## config.mk

```make
export PLATFORM = asap7
export DESIGN_NAME = gate_op_scheduler
export DESIGN_NICKNAME = d
export VERILOG_FILES = /design/src/rtl/gate_ops_pkg.sv /design/src/rtl/gate_alu.sv /design/src/rtl/gate_op_scheduler.sv
export SDC_FILE = /design/constraint.sdc
export NUM_CORES = 1
export LEC_CHECK = 0
export ABC_CLOCK_PERIOD_IN_PS = 210
export BUFFER_PORTS_ARGS = -buffer_cell BUFx2_ASAP7_75t_R
export CORE_UTILIZATION = 54
export CORNER = BC
export CTS_CLUSTER_SIZE = 14
export DETAILED_ROUTE_END_ITERATION = 8
export PLACE_DENSITY_LB_ADDON = 0.12
export SYNTH_ARGS = -nofsm -noshare
export SYNTH_HDL_FRONTEND = slang
export SYNTH_SLANG_ARGS = --single-unit
```

## constraint.sdc

```tcl
# times in ps, capacitances in fF
create_clock -name clk -period 210 [get_ports clk]
set_input_delay 21 -clock clk [delete_from_list [all_inputs] [get_ports clk]]
set_output_delay 21 -clock clk [all_outputs]
set_load 5 [all_outputs]
```

## src/rtl/gate_ops_pkg.sv

```systemverilog
// gate_ops_pkg
//   Shared definitions for the gate operation scheduler and its gate unit:
//   opcode width, opcode enumeration and scheduler FSM state enumeration.
package gate_ops_pkg;

   localparam int OP_W = 3;

   typedef enum logic [OP_W-1:0] {
      OP_AND  = 3'd0,
      OP_OR   = 3'd1,
      OP_NAND = 3'd2,
      OP_NOR  = 3'd3,
      OP_XOR  = 3'd4,
      OP_XNOR = 3'd5,
      OP_NOT  = 3'd6,
      OP_RSVD = 3'd7
   } op_e;

   typedef enum logic [1:0] {
      ST_IDLE = 2'd0,
      ST_EXEC = 2'd1,
      ST_RESP = 2'd2
   } state_e;

endpackage

```

## src/rtl/gate_alu.sv

```systemverilog
// gate_alu
//   Purely combinational basic-gate unit, shared by the scheduler.
//   Ports:
//     op   in  OP_W   opcode (see op_e)
//     a    in  WIDTH  operand A
//     b    in  WIDTH  operand B (unused for NOT)
//     y    out WIDTH  result; zero for the reserved opcode
//     err  out 1      high for the reserved opcode
module gate_alu
   import gate_ops_pkg::*;
#(
   parameter int WIDTH = 8
) (
   input  logic [OP_W-1:0]  op,
   input  logic [WIDTH-1:0] a,
   input  logic [WIDTH-1:0] b,
   output logic [WIDTH-1:0] y,
   output logic             err
);

   always_comb begin
      y   = '0;
      err = 1'b0;
      case (op_e'(op))
         OP_AND:  y = a & b;
         OP_OR:   y = a | b;
         OP_NAND: y = ~(a & b);
         OP_NOR:  y = ~(a | b);
         OP_XOR:  y = a ^ b;
         OP_XNOR: y = ~(a ^ b);
         OP_NOT:  y = ~a;
         default: err = 1'b1;
      endcase
   end

endmodule

```

## src/rtl/gate_op_scheduler.sv

```systemverilog
// gate_op_scheduler
//   Round-robin scheduler sharing one gate_alu between N_REQ requesters.
//   A granted request is captured, executed for one cycle and returned as a
//   registered, tagged response held until the consumer accepts it.
//   Ports:
//     clk, rst_n            clock, asynchronous active-low reset
//     req_valid/req_ready   per-requester handshake (at most one ready high)
//     req_op/req_a/req_b    packed per-requester opcode and operands
//     rsp_valid/rsp_ready   response handshake
//     rsp_id/rsp_data/rsp_err  owner index, result, reserved-opcode flag
module gate_op_scheduler
   import gate_ops_pkg::*;
#(
   parameter  int N_REQ = 4,
   parameter  int WIDTH = 8,
   localparam int ID_W  = $clog2(N_REQ)
) (
   input  logic                    clk,
   input  logic                    rst_n,
   input  logic [N_REQ-1:0]        req_valid,
   output logic [N_REQ-1:0]        req_ready,
   input  logic [OP_W*N_REQ-1:0]   req_op,
   input  logic [WIDTH*N_REQ-1:0]  req_a,
   input  logic [WIDTH*N_REQ-1:0]  req_b,
   output logic                    rsp_valid,
   input  logic                    rsp_ready,
   output logic [ID_W-1:0]         rsp_id,
   output logic [WIDTH-1:0]        rsp_data,
   output logic                    rsp_err
);

   state_e            state_q, state_d;
   logic [ID_W-1:0]   last_grant_q, last_grant_d;
   logic [OP_W-1:0]   op_q, op_d;
   logic [WIDTH-1:0]  a_q, a_d;
   logic [WIDTH-1:0]  b_q, b_d;
   logic [ID_W-1:0]   id_q, id_d;
   logic [ID_W-1:0]   rsp_id_q, rsp_id_d;
   logic [WIDTH-1:0]  rsp_data_q, rsp_data_d;
   logic              rsp_err_q, rsp_err_d;

   logic              win_found;
   logic [ID_W-1:0]   win_idx;
   logic              accept;
   logic [WIDTH-1:0]  alu_y;
   logic              alu_err;

   // Round-robin search starting just after the last granted requester.
   always_comb begin
      int idx;
      win_found = 1'b0;
      win_idx   = '0;
      idx       = 0;
      for (int k = 1; k <= N_REQ; k++) begin
         idx = int'(last_grant_q) + k;
         if (idx >= N_REQ) idx = idx - N_REQ;
         if (!win_found && req_valid[idx]) begin
            win_found = 1'b1;
            win_idx   = ID_W'(idx);
         end
      end
   end

   assign accept = (state_q == ST_IDLE) && win_found;

   // Ready is gated by rst_n so it is forced low while reset is asserted,
   // even though it is otherwise combinational from req_valid.
   for (genvar gi = 0; gi < N_REQ; gi++) begin : g_ready
      assign req_ready[gi] = rst_n && accept && (win_idx == ID_W'(gi));
   end

   // FSM: state register
   always_ff @(posedge clk or negedge rst_n) begin
      if (!rst_n) state_q <= ST_IDLE;
      else        state_q <= state_d;
   end

   // FSM: next state
   always_comb begin
      state_d = state_q;
      case (state_q)
         ST_IDLE: if (win_found) state_d = ST_EXEC;
         ST_EXEC: state_d = ST_RESP;
         ST_RESP: if (rsp_ready) state_d = ST_IDLE;
         default: state_d = ST_IDLE;
      endcase
   end

   // FSM: outputs
   always_comb begin
      rsp_valid = (state_q == ST_RESP);
   end

   gate_alu #(.WIDTH(WIDTH)) u_alu (
      .op  (op_q),
      .a   (a_q),
      .b   (b_q),
      .y   (alu_y),
      .err (alu_err)
   );

   // Capture on accept, register the result in EXEC; response registers
   // otherwise hold, which keeps the outputs stable under backpressure.
   always_comb begin
      last_grant_d = last_grant_q;
      op_d         = op_q;
      a_d          = a_q;
      b_d          = b_q;
      id_d         = id_q;
      rsp_id_d     = rsp_id_q;
      rsp_data_d   = rsp_data_q;
      rsp_err_d    = rsp_err_q;
      if (accept) begin
         last_grant_d = win_idx;
         id_d         = win_idx;
         op_d         = req_op[int'(win_idx)*OP_W +: OP_W];
         a_d          = req_a[int'(win_idx)*WIDTH +: WIDTH];
         b_d          = req_b[int'(win_idx)*WIDTH +: WIDTH];
      end
      if (state_q == ST_EXEC) begin
         rsp_id_d   = id_q;
         rsp_data_d = alu_y;
         rsp_err_d  = alu_err;
      end
   end

   always_ff @(posedge clk or negedge rst_n) begin
      if (!rst_n) begin
         last_grant_q <= ID_W'(N_REQ - 1);
         op_q         <= '0;
         a_q          <= '0;
         b_q          <= '0;
         id_q         <= '0;
         rsp_id_q     <= '0;
         rsp_data_q   <= '0;
         rsp_err_q    <= 1'b0;
      end else begin
         last_grant_q <= last_grant_d;
         op_q         <= op_d;
         a_q          <= a_d;
         b_q          <= b_d;
         id_q         <= id_d;
         rsp_id_q     <= rsp_id_d;
         rsp_data_q   <= rsp_data_d;
         rsp_err_q    <= rsp_err_d;
      end
   end

   assign rsp_id   = rsp_id_q;
   assign rsp_data = rsp_data_q;
   assign rsp_err  = rsp_err_q;

endmodule

```

==> run summary, run 1 <==
GRT Overall Usage -> 9.760%
Crit path DAT -> 190 ps
Post-Route WL -> 964 um
Pwr Density -> 45730 nW/um^2
Final Hold Violating Endpoints -> 0
HP Class -> input pin to flip-flop
Deepest clock path buffer count -> 2
Core area -> 80.35 um^2
Drt pass-1 iters -> 5
Seq/Total Area, Yosys -> 30.64%
Initial cell density of the core -> 55.43%
CTS tree -> done
Failing checks -> setup timing
Fmax -> 4745 MHz
Detail Route Antenna Nets -> 0
1st-iter DRT viols -> 111
Slew Viols, Final -> 0
Synth Instances -> 333
Area delta synth->final -> 26.61%
CTS clk-pin slew, worst paths -> 25 ps
Worst Setup End Kind -> output pin
Period utilization -> 100.4%
CP dominant cell by count -> BUFx3
Post-synth top area cell -> DFFASRHQNx1
Final Setup Violations -> 1
Pre-CTS setup slack -> 6.623 ps
Outcome -> finished, violations left
Critical path class -> flip-flop to output pin
GPL Wtd Cong -> 0.5489
Drt drc -> 0
Largest family of logic cells by synthesized area -> compound AO/OA/AOI/OAI gates
Nets -> 556
Final Cell Area -> 56.40 um^2
Area share of fa/ha/maj cells after synthesis -> 1.473%
Worst slew pin tran -> 77.64 ps
Cell area after synthesis -> 44.54 um^2
Vias in the first global route -> 3472
Worst Skew -> 2.695 ps
Final Power -> 0.002579 W
Ranking of synthesized cells by area -> DFFASRHQNx1 31%, AND3x1 9.6%, OA31x2 9.3%
Static Leak -> 28.73 nW
Die Span X -> 11.08 um
HPWL Detailed -> 743.2 um
Grt ovf -> 0
Simple logic cell fraction of the synthesized area -> 24.75%
Worst path required time -> 189 ps
Flops & latches, synth -> 36
Worst setup margin -> -0.7538 ps
Placed cells -> 517
Top-Level Pins -> 99
Ys Warns -> 1
Crit path time final -> 210.8 ps
TritonCTS buffer count -> 5
Critical Path Fanout Max -> 3
Vias -> 3707
Routed len/inst -> 1.785 um
Antenna diode count -> 0
Worst vdd ir -> 13.37 mV
Rel. slew slack -> 75.74%
Syn Area/Cell -> 0.1338 um^2
First-pass GRT wire length -> 1569 um
Compound-Gate Fraction of Synth Area -> 32.21%
Die Area -> 122.8 um^2
Crit start category -> flip-flop
Ys async rst share -> 100.0%
Synth Flop Type -> DFFASRHQNx1
Clock sink total -> 36
Non-filler cells, final -> 540
Most frequent cells after synthesis -> 49 x AND3x1, 36 x DFFASRHQNx1, 31 x NAND2x1
Post-DR vias/cell -> 6.865
Largest net degree at the start of global routing -> 35
Netlist cell types -> 34
Standard-cell rows -> 33
DP Area -> 54.02 um^2
CP cell instances -> BUFx3, AO21x1, OA21x2, OAI22x1, AND3x1, BUFx3
Crit-path slowest cell -> DFFASRHQNx1
Clock latency on the worst-skew pair -> 38 ps
Final Util -> 70.19%
CTS Root Cell -> BUFx2
Most frequent cell after synthesis -> AND3x1
Crit-path max cell delay -> 50 ps
Share of layout cells above drive strength 1 -> 43.25%
IO buf count -> 98
Post-synth top area share -> 30.64%
Die height -> 11.08 um
Unrepaired setup endpoints after global routing -> true
MaxCap Viol Count -> 0
H-tree levels -> 2
XOR/XNOR share of the synthesized area -> 1.080%
## where the power goes
part / internal, W / leakage, nW / switching, W / total (W)
logic: 0.000891 / 23.6 / 0.000846 / 0.00174
registers: 0.000476 / 4.33 / 0.000160 / 0.000636
clock network: 0.000118 / 0.826 / 0.0000879 / 0.000206
## per-stage QoR
step / setup TNS (ps) / hold slack, ps
final: -0.7538 / 4.482
after detailed placement: 0 / 21.99
after floorplan: 0 / -4.792
after global placement: 0 / 22.10
after global routing: -22.49 / 2.511
after CTS: -0.3447 / 3.700
## timing repair
item                                    4_1_cts  5_1_grt
setup buffers                                 8        3
hold buffers                                  4        0
endpoints found under the setup margin        4        6
gates resized for setup                       2        2
endpoints found under the hold margin         3        0
pin swaps                                     2        2
## layout make-up
type	count	area, um^2
inverter	31	1.429
tie	36	1.575
clock buffer	8	1.006
sequential	36	13.65
tap	66	1.925
multi-input combinational	234	26.51
timing repair buffer	129	10.31
fill	449	23.95
## worst max-delay path: cells and delay by family (launching register included)
| family | cells | cell delay (ps) |
|---|---|---|
| flip-flops | 1 | 50 |
| AO/OA/AOI/OAI | 3 | 45 |
| buffers and inverters | 2 | 36 |
| AND/OR/NAND/NOR | 1 | 19 |
## cell families (layout without fill, tap and decap cells)
kind of cell	count (synthesis)	count (layout)
simple gates	122	122
compound gates	104	104
buf+inv	62	168
flops	36	36
fa+ha+maj	5	5
xor+xnor	3	3
other cells	1	36
## per-layer routing
metal	vias to the layer above	wire (um)	global-route usage, %
M1	1456	-	-
M2	1931	343	21.17
M3	275	430	18.22
M4	45	144	5.486
M5	0	46	3.276
M6	0	0	0
M7	-	0	0
## sequential cells by signal (all words and copies together) (netlist names)
register / cells
op_q: 3
rsp_err: 1
rsp_id: 2
rsp_data: 8
a_q: 8
id_q: 2
last_grant_q: 2
b_q: 8
state_q: 2
## cells in the final DEF, fill, tap and decap left out, types with 2 or more instances in the layout
cell	instances
BUFx6f	8
AND3x1	49
DFFASRHQNx1	36
BUFx3	22
OR5x1	5
OA21x2	5
BUFx12	2
OR2x2	2
AO21x1	18
BUFx2	104
INVx2	2
AND4x1	3
INVx1	28
AOI21x1	20
TIEHIx1	36
NOR2x1	6
NAND2x1	31
XNOR2x2	3
OR3x1	11
AND2x2	11
AO221x1	21
OA211x2	13
OA31x2	19
MAJx2	5
OA22x2	4
## path summary, 6_finish.rpt
path,startpoint,endpoint,slack (ps),cells past startpoint
setup / recovery,last_grant_q[0]$_DFFE_PN1P_,req_ready[0],-0.8,6
hold / removal,req_b[7],b_q[7]$_DFFE_PN0P_,4,3
setup reg to reg,last_grant_q[0]$_DFFE_PN1P_,op_q[0]$_DFFE_PN0P_,5,7
hold reg to reg,rsp_data[4]$_DFFE_PN0P_,rsp_data[4]$_DFFE_PN0P_,40,1
max in group asynchronous,rst_n,op_q[2]$_DFFE_PN0P_,170,3
min in group asynchronous,rst_n,last_grant_q[0]$_DFFE_PN1P_,12,4
Note: power is estimated with default switching activity, not from simulation.
==> run 2: changes to the inputs <==
CORE_UTILIZATION = 57   (was 54)
SYNTH_HIERARCHICAL = 1   (was not set)
SYNTH_MINIMUM_KEEP_SIZE = 0   (was not set)
==> run 2 against run 1 <==
Net effect:
- the flow still finishes with violations (setup timing)
- non-clock buffer count grew 23
- global-route usage increased by 1.2 points
- core utilization is 1.9 points higher
- cell area up 30%
- clock-buffer cell count decreased by 1
- hold slack improved by 4.3 ps
- final cell count up 29%
- critical endpoint unchanged
==> run summary, run 2 <==
Cell area after synthesis -> 59.82 um^2 (was 44.54 um^2)
Worst slew pin tran -> 80.02 ps (was 77.64 ps)
Seq/Total Area, Yosys -> 22.81% (was 30.64%)
Top-Level Pins -> 99 (unchanged)
Worst Skew -> 4.063 ps (was 2.695 ps)
CTS tree -> done (unchanged)
M4 WL -> 123 um (was 144 um)
Hold worst-path end -> state_q[1]$_DFFE_PN0P_ (was b_q[7]$_DFFE_PN0P_)
Ys async rst share -> 100.0% (unchanged)
Critical path class -> flip-flop to output pin (unchanged)
Clock latency on the worst-skew pair -> 39 ps (was 38 ps)
Die Span X -> 12.24 um (was 11.08 um)
GRT Overall Usage -> 10.97% (was 9.760%)
Antenna diode count -> 0 (unchanged)
Flop2flop setup slack -> -11 ps (was 5 ps)
Flops & latches, synth -> 36 (unchanged)
MaxCap Viol Count -> 0 (unchanged)
Final Power -> 0.002873 W (was 0.002579 W)
CTS Root Cell -> BUFx2 (unchanged)
H-tree levels -> 2 (unchanged)
Die Area -> 149.9 um^2 (was 122.8 um^2)
Post-Route WL -> 1418 um (was 964 um)
Reg2reg end -> b_q[2]$_DFFE_PN0P_ (was op_q[0]$_DFFE_PN0P_)
Fmax -> 4214 MHz (was 4745 MHz)
Crit-path max cell delay -> 57 ps (was 50 ps)
Area delta synth->final -> 22.84% (was 26.61%)
Worst Setup End Kind -> output pin (unchanged)
First-pass GRT wire length -> 2201 um (was 1569 um)
Clock sink total -> 36 (unchanged)
Vias in the first global route -> 4938 (was 3472)
Standard-cell rows -> 37 (was 33)
Drt pass-1 iters -> 4 (was 5)
Worst vdd ir -> 15.39 mV (was 13.37 mV)
Pwr Density -> 39090 nW/um^2 (was 45730 nW/um^2)
Core area -> 102.0 um^2 (was 80.35 um^2)
Crit start category -> flip-flop (unchanged)
Final Setup Violations -> 23 (was 1)
IO buf count -> 98 (unchanged)
Crit-path slowest cell -> DFFASRHQNx1 (unchanged)
Vias -> 5189 (was 3707)
Failing checks -> setup timing (unchanged)
Pre-CTS setup slack -> 3.634 ps (was 6.623 ps)
Ys Warns -> 33 (was 1)
Post-synth top area share -> 22.81% (was 30.64%)
1st-iter DRT viols -> 188 (was 111)
Deepest clock path buffer count -> 2 (unchanged)
Synth Instances -> 477 (was 333)
Static Leak -> 40.23 nW (was 28.73 nW)
HP Class -> input pin to flip-flop (unchanged)
Die height -> 12.24 um (was 11.08 um)
Largest net degree at the start of global routing -> 43 (was 35)
Simple logic cell fraction of the synthesized area -> 25.88% (was 24.75%)
Most frequent cells after synthesis -> 72 x INVx1, 52 x AND2x2, 48 x AND4x1 (was 49 x AND3x1, 36 x DFFASRHQNx1, 31 x NAND2x1)
Top sig layer -> M5 (unchanged)
CP cell instances -> AND2x2, AO21x2, AOI221x1, BUFx6f, AND4x1, BUFx3 (was BUFx3, AO21x1, OA21x2, OAI22x1, AND3x1, BUFx3)
Routed len/inst -> 2.043 um (was 1.785 um)
Most frequent cells in the layout -> 104 x BUFx2, 71 x INVx1, 51 x AND2x2 (was 104 x BUFx2, 49 x AND3x1, 36 x DFFASRHQNx1, 36 x TIEHIx1, 31 x NAND2x1)
Drt drc -> 0 (unchanged)
Worst path required time -> 189 ps (about the same)
Grt ovf -> 0 (unchanged)
Worst setup margin -> -27.31 ps (was -0.7538 ps)
Initial cell density of the core -> 58.67% (was 55.43%)
Critical Path Fanout Max -> 4 (was 3)
Nets -> 702 (was 556)
Ranking of synthesized cells by area -> DFFASRHQNx1 23%, AND4x1 8.2%, AND2x2 7.6% (was DFFASRHQNx1 31%, AND3x1 9.6%, OA31x2 9.3%)
Netlist cell types -> 33 (was 34)
M2 Wirelength -> 476 um (was 343 um)
XOR/XNOR share of the synthesized area -> 2.145% (was 1.080%)
TritonCTS buffer count -> 5 (unchanged)
Worst-case reg-to-reg path depth -> 8 (was 7)
DR WL M3 -> 755 um (was 430 um)
Synth Flop Type -> DFFASRHQNx1 (unchanged)
CTS clk-pin slew, worst paths -> 27 ps (was 25 ps)
RR Startpoint -> last_grant_q[1]$_DFFE_PN1P_ (was last_grant_q[0]$_DFFE_PN1P_)
Syn Area/Cell -> 0.1254 um^2 (was 0.1338 um^2)
Outcome -> finished, violations left (unchanged)
Rel. slew slack -> 74.99% (was 75.74%)
Post-synth top area cell -> DFFASRHQNx1 (unchanged)
GPL Wtd Cong -> 0.5479 (was 0.5489)
Share of layout cells above drive strength 1 -> 49.84% (was 43.25%)
Crit path DAT -> 216 ps (was 190 ps)
Compound-Gate Fraction of Synth Area -> 34.15% (was 32.21%)
Post-DR vias/cell -> 7.477 (was 6.865)
Most frequent cell after synthesis -> INVx1 (was AND3x1)
Largest family of logic cells by synthesized area -> compound AO/OA/AOI/OAI gates (unchanged)
Commonest non-fill, non-tap cell in the layout -> BUFx2 (unchanged)
Detail Route Antenna Nets -> 0 (unchanged)
Slew Viols, Final -> 0 (unchanged)
HPWL Detailed -> 1024 um (was 743.2 um)
Crit path time final -> 237.3 ps (was 210.8 ps)
Final Hold Violating Endpoints -> 0 (unchanged)
Period utilization -> 113.0% (was 100.4%)
Min-delay src -> rsp_ready (was req_b[7])
Area share of fa/ha/maj cells after synthesis -> 1.755% (was 1.473%)
Unrepaired setup endpoints after global routing -> true (unchanged)
Final Util -> 72.07% (was 70.19%)
Hold depth -> 4 (was 3)
==> run 2: changes by cell type after synthesis, sizes merged, moves of 18 or more <==
cell,delta
AO222,+19
OR4,+19
NAND2,-28
AOI221,+20
AND2,+41
BUF,+21
AO31,+19
INV,+44
AND3,-33
OA31,-18
AND4,+45
AOI21,-18
==> run 2: through the flow <==
stage / hold WS [ps] / std cells / instance area (um^2) / TNS [ps]
after floorplan: -4.792 / 512 / 61.35 / 0
after CTS: 8.381 / 683 / 71.53 / -71.70
after global routing: 8.052 / 694 / 73.48 / -280.1
final: 8.822 / 694 / 73.48 / -221.8
after detailed placement: 21.77 / 658 / 69.05 / 0
after global placement: 21.31 / 658 / 69.05 / 0
==> run 2: area by class of cell <==
cell class              count  area, um^2
fillers                   533       28.47
repair buffers            152       13.62
clock buffers               7      0.6124
tie cells                  36       1.575
flip-flops and latches     36       13.65
clock inverters             1     0.08748
well taps                  74       2.158
inverters                  75       3.455
multi-input cells         313       38.33
==> run 2: timing repair <==
action,4_1_cts,5_1_grt
gates cloned,3,5
gates resized for setup,11,23
endpoints found under the setup margin,9,33
setup buffers,10,10
pin swaps,2,41
hold buffers,4,0
hold endpoints to repair,3,0
==> run 2: worst max path at each step <==
| stage | start | cells past startpoint | endpoint |
|---|---|---|---|
| finish | last_grant_q[1]$_DFFE_PN1P_ | 6 | req_ready[0] |
| global route | last_grant_q[1]$_DFFE_PN1P_ | 6 | req_ready[0] |
| CTS | last_grant_q[1]$_DFFE_PN1P_ | 6 | req_ready[0] |
| detailed placement | op_q[0]$_DFFE_PN0P_ | 8 | rsp_data[2]$_DFFE_PN0P_ |
| global placement | op_q[0]$_DFFE_PN0P_ | 8 | rsp_data[2]$_DFFE_PN0P_ |
| floorplan | last_grant_q[1]$_DFFE_PN1P_ | 7 | a_q[1]$_DFFE_PN0P_ |
==> run 2: logic make-up after synthesis <==
family / Yosys count
XOR/XNOR: 8
AO/OA/AOI/OAI: 133
adder cells (fa/ha/maj): 8
AND/OR/NAND/NOR: 164
other: 1
flip-flops: 36
buffers and inverters: 127
==> run 2: power by group <==
part,total (W),internal [W],switching (W)
clock,0.000153,0.0000627,0.0000904
combinational,0.00219,0.00108,0.00111
sequential,0.000528,0.000445,0.0000836
total,0.00287,0.00159,0.00129
==> run 2: critical path, delay by kind of cell (launching register included) <==
| family | cells | cell delay [ps] |
|---|---|---|
| buf+inv | 2 | 35 |
| simple gates | 2 | 43 |
| flops | 1 | 57 |
| compound gates | 2 | 39 |
==> run 2: layer usage <==
layer  track usage, %  vias to the layer above
M1                  -                     2014
M2              23.16                     2758
M3              23.83                      351
M4              2.780                       66
M5              3.372                        0
M6                  0                        0
M7                  0                        -
==> run 3: changes to the inputs <==
ABC_AREA = 1   (was not set)
CORE_ASPECT_RATIO = 0.6   (was not set)
CORE_UTILIZATION = 58   (was 57)
==> run 3 against run 2 <==
Net effect:
- the flow still finishes with violations (setup timing)
- register-to-register slack lost 61 ps
- first-iteration DRC count is 46% lower
- global-route usage is 0.49 points higher
- sequential share of layout area shrank 3.3 points
- via count is 5.4% higher
- clock-buffer cell count unchanged
- cell area is 22% higher
- critical path depth up 7
- clock skew decreased by 1.6 ps
- maximum frequency down 18%
- synthesized area rose by 10%
- core utilization grew 8.4 points
- largest cell class unchanged
==> run summary, run 3 <==
Outcome -> finished, violations left (unchanged)
Failing checks -> setup timing (unchanged)
Vias in the first global route -> 5074 (was 4938)
GRT Overall Usage -> 11.47% (was 10.97%)
Post-synth top area cell -> DFFASRHQNx1 (unchanged)
Hold worst-path end -> b_q[0]$_DFFE_PN0P_ (was state_q[1]$_DFFE_PN0P_)
Seq/Total Area, Yosys -> 20.67% (was 22.81%)
Slew Viols, Final -> 0 (unchanged)
Period utilization -> 137.4% (was 113.0%)
Worst-case reg-to-reg path depth -> 16 (was 8)
Ys async rst share -> 100.0% (unchanged)
Worst Setup End Kind -> output pin (unchanged)
Clock sink total -> 36 (unchanged)
Antenna diode count -> 0 (unchanged)
Ys Warns -> 33 (unchanged)
Die Area -> 161.9 um^2 (was 149.9 um^2)
Crit start category -> flip-flop (unchanged)
Standard-cell rows -> 30 (was 37)
Most frequent cells in the layout -> 96 x BUFx2, 82 x NAND2x1, 50 x NOR2x1 (was 104 x BUFx2, 71 x INVx1, 51 x AND2x2)
HP Class -> input pin to flip-flop (unchanged)
Flop2flop setup slack -> -72 ps (was -11 ps)
Synth Instances -> 540 (was 477)
Flops & latches, synth -> 36 (unchanged)
First-pass GRT wire length -> 2440 um (was 2201 um)
Core area -> 111.1 um^2 (was 102.0 um^2)
Detail Route Antenna Nets -> 0 (unchanged)
H-tree levels -> 2 (unchanged)
RR Startpoint -> last_grant_q[0]$_DFFE_PN1P_ (was last_grant_q[1]$_DFFE_PN1P_)
Grt ovf -> 0 (unchanged)
Fmax -> 3467 MHz (was 4214 MHz)
Die Span X -> 15.77 um (was 12.24 um)
Final Setup Violations -> 27 (was 23)
Area delta synth->final -> 35.37% (was 22.84%)
Worst path required time -> 189 ps (about the same)
Vias -> 5468 (was 5189)
Worst path bufs/invs -> 6 (was 2)
Nets -> 816 (was 702)
Synth Flop Type -> DFFASRHQNx1 (unchanged)
1st-iter DRT viols -> 101 (was 188)
GPL Wtd Cong -> 0.5774 (was 0.5479)
Min-delay src -> req_b[24] (was rsp_ready)
Worst setup margin -> -78.45 ps (was -27.31 ps)
Critical path class -> flip-flop to output pin (unchanged)
Syn Area/Cell -> 0.1223 um^2 (was 0.1254 um^2)
Deepest clock path buffer count -> 2 (unchanged)
MaxCap Viol Count -> 0 (unchanged)
CP delay by family, top -> simple AND/OR/NAND/NOR gates (was flip-flops)
Most frequent cell after synthesis -> NAND2x1 (was INVx1)
TritonCTS buffer count -> 5 (unchanged)
Worst slew pin tran -> 93.03 ps (was 80.02 ps)
Largest net degree at the start of global routing -> 37 (was 43)
Crit path DAT -> 267 ps (was 216 ps)
Hold depth -> 4 (unchanged)
Initial cell density of the core -> 59.44% (was 58.67%)
Unrepaired setup endpoints after global routing -> true (unchanged)
CTS tree -> done (unchanged)
Pre-CTS setup slack -> -42.73 ps (was 3.634 ps)
Most frequent cells after synthesis -> 87 x NAND2x1, 52 x NOR3x1, 51 x INVx1, 51 x NOR2x1, 45 x OAI21x1 (was 72 x INVx1, 52 x AND2x2, 48 x AND4x1)
Ranking of synthesized cells by area -> DFFASRHQNx1 21%, NOR3x1 13%, NAND2x1 12% (was DFFASRHQNx1 23%, AND4x1 8.2%, AND2x2 7.6%)
Post-Route WL -> 1642 um (was 1418 um)
Min Hold Slack -> 3.410 ps (was 8.822 ps)
Drt drc -> 0 (unchanged)
Netlist cell types -> 27 (was 33)
Commonest non-fill, non-tap cell in the layout -> BUFx2 (unchanged)
Die height -> 10.26 um (was 12.24 um)
Top-Level Pins -> 99 (unchanged)
Rel. slew slack -> 70.93% (was 74.99%)
Post-synth top area share -> 20.67% (was 22.81%)
CTS clk-pin slew, worst paths -> 17 ps (was 27 ps)
IO buf count -> 98 (unchanged)
HPWL Detailed -> 1153 um (was 1024 um)
Routed len/inst -> 2.071 um (was 2.043 um)
# fillers -> 486 (was 533)
Critical Path Fanout Max -> 5 (was 4)
Post-DR vias/cell -> 6.895 (was 7.477)
Drt pass-1 iters -> 3 (was 4)
Final Hold Violating Endpoints -> 0 (unchanged)
Crit path time final -> 288.5 ps (was 237.3 ps)
CTS Root Cell -> BUFx4 (was BUFx2)
Share of layout cells above drive strength 1 -> 42.56% (was 49.84%)
Clock latency on the worst-skew pair -> 41 ps (was 39 ps)
Crit-path slowest cell -> DFFASRHQNx1 (unchanged)
CP cell instances -> BUFx6f, INVx6, NAND2x2, AOI21x1, NOR2x2, INVx2, NOR2x1, NOR2x1, BUFx3, NOR2x2, INVx2, AND3x2, BUFx6f (was AND2x2, AO21x2, AOI221x1, BUFx6f, AND4x1, BUFx3)
Worst Skew -> 2.432 ps (was 4.063 ps)
Reg2reg end -> b_q[4]$_DFFE_PN0P_ (was b_q[2]$_DFFE_PN0P_)
Cell area after synthesis -> 66.03 um^2 (was 59.82 um^2)
Crit-path max cell delay -> 47 ps (was 57 ps)
[run 3: what timing repair did]
action                     CTS  global route
hold buffers                 1             0
pin swaps                   31            39
resized for setup           67            36
setup endpoints to repair   27            33
setup buffers               14            13
gates cloned                 6             7
hold endpoints to repair     1             0
[run 3: stage by stage]
step | instance area (um^2) | cells | setup TNS [ps] | util [%]
after floorplan | 68.34 | 575 | -587.6 | -
after global placement | 78.72 | 747 | -879.0 | 70.85
after detailed placement | 78.72 | 747 | -957.1 | 70.85
after CTS | 85.29 | 774 | -1329 | 76.77
after global routing | 89.39 | 793 | -1892 | 80.46
final | 89.39 | 793 | -1708 | 80.46
[run 3: cell families after synthesis]
logic type	synth area share, %
flops	20.67
buf+inv	10.93
simple gates	44.25
compound gates	19.94
xor+xnor	4.151
other cells	0.06624
[run 3: metal layers]
layer	vias up	track usage, %	routed length, um
M1	2064	-	-
M2	2936	27.35	561
M3	402	22.43	807
M4	66	3.615	216
M5	0	2.418	57
M6	0	0	0
M7	-	0	0
[run 3: final cells by class]
type,instances,area [um^2],share of cell area [%]
Multi-Input combinational cell,403,48.77,54.56
Timing Repair Buffer,193,19.84,22.20
Sequential cell,36,13.65,15.27
Inverter,57,2.843,3.181
Tap cell,60,1.750,1.957
Tie cell,36,1.575,1.762
Clock buffer,7,0.8165,0.9134
Timing Repair inverter,1,0.1458,0.1631
[run 3: worst max path at each step]
stage / endpoint / cells past startpoint / slack, ps / startpoint
after floorplan: a_q[0]$_DFFE_PN0P_ / 14 / -28 / last_grant_q[0]$_DFFE_PN1P_
after global placement: b_q[5]$_DFFE_PN0P_ / 14 / -39 / last_grant_q[0]$_DFFE_PN1P_
after detailed placement: b_q[5]$_DFFE_PN0P_ / 12 / -43 / last_grant_q[0]$_DFFE_PN1P_
after CTS: req_ready[1] / 12 / -72 / last_grant_q[0]$_DFFE_PN1P_
after global routing: req_ready[0] / 13 / -87 / last_grant_q[0]$_DFFE_PN1P_
final: req_ready[0] / 13 / -78 / last_grant_q[0]$_DFFE_PN1P_
[run 3: worst min-delay path, stage by stage]
cell,delay [ps]
BUFx2,11
AND3x1,11
NOR3x1,8
OAI21x1,7
Power of run 3 is not shown: default switching activity piles up to over one toggle a cycle in this logic, so the estimate is an artifact.
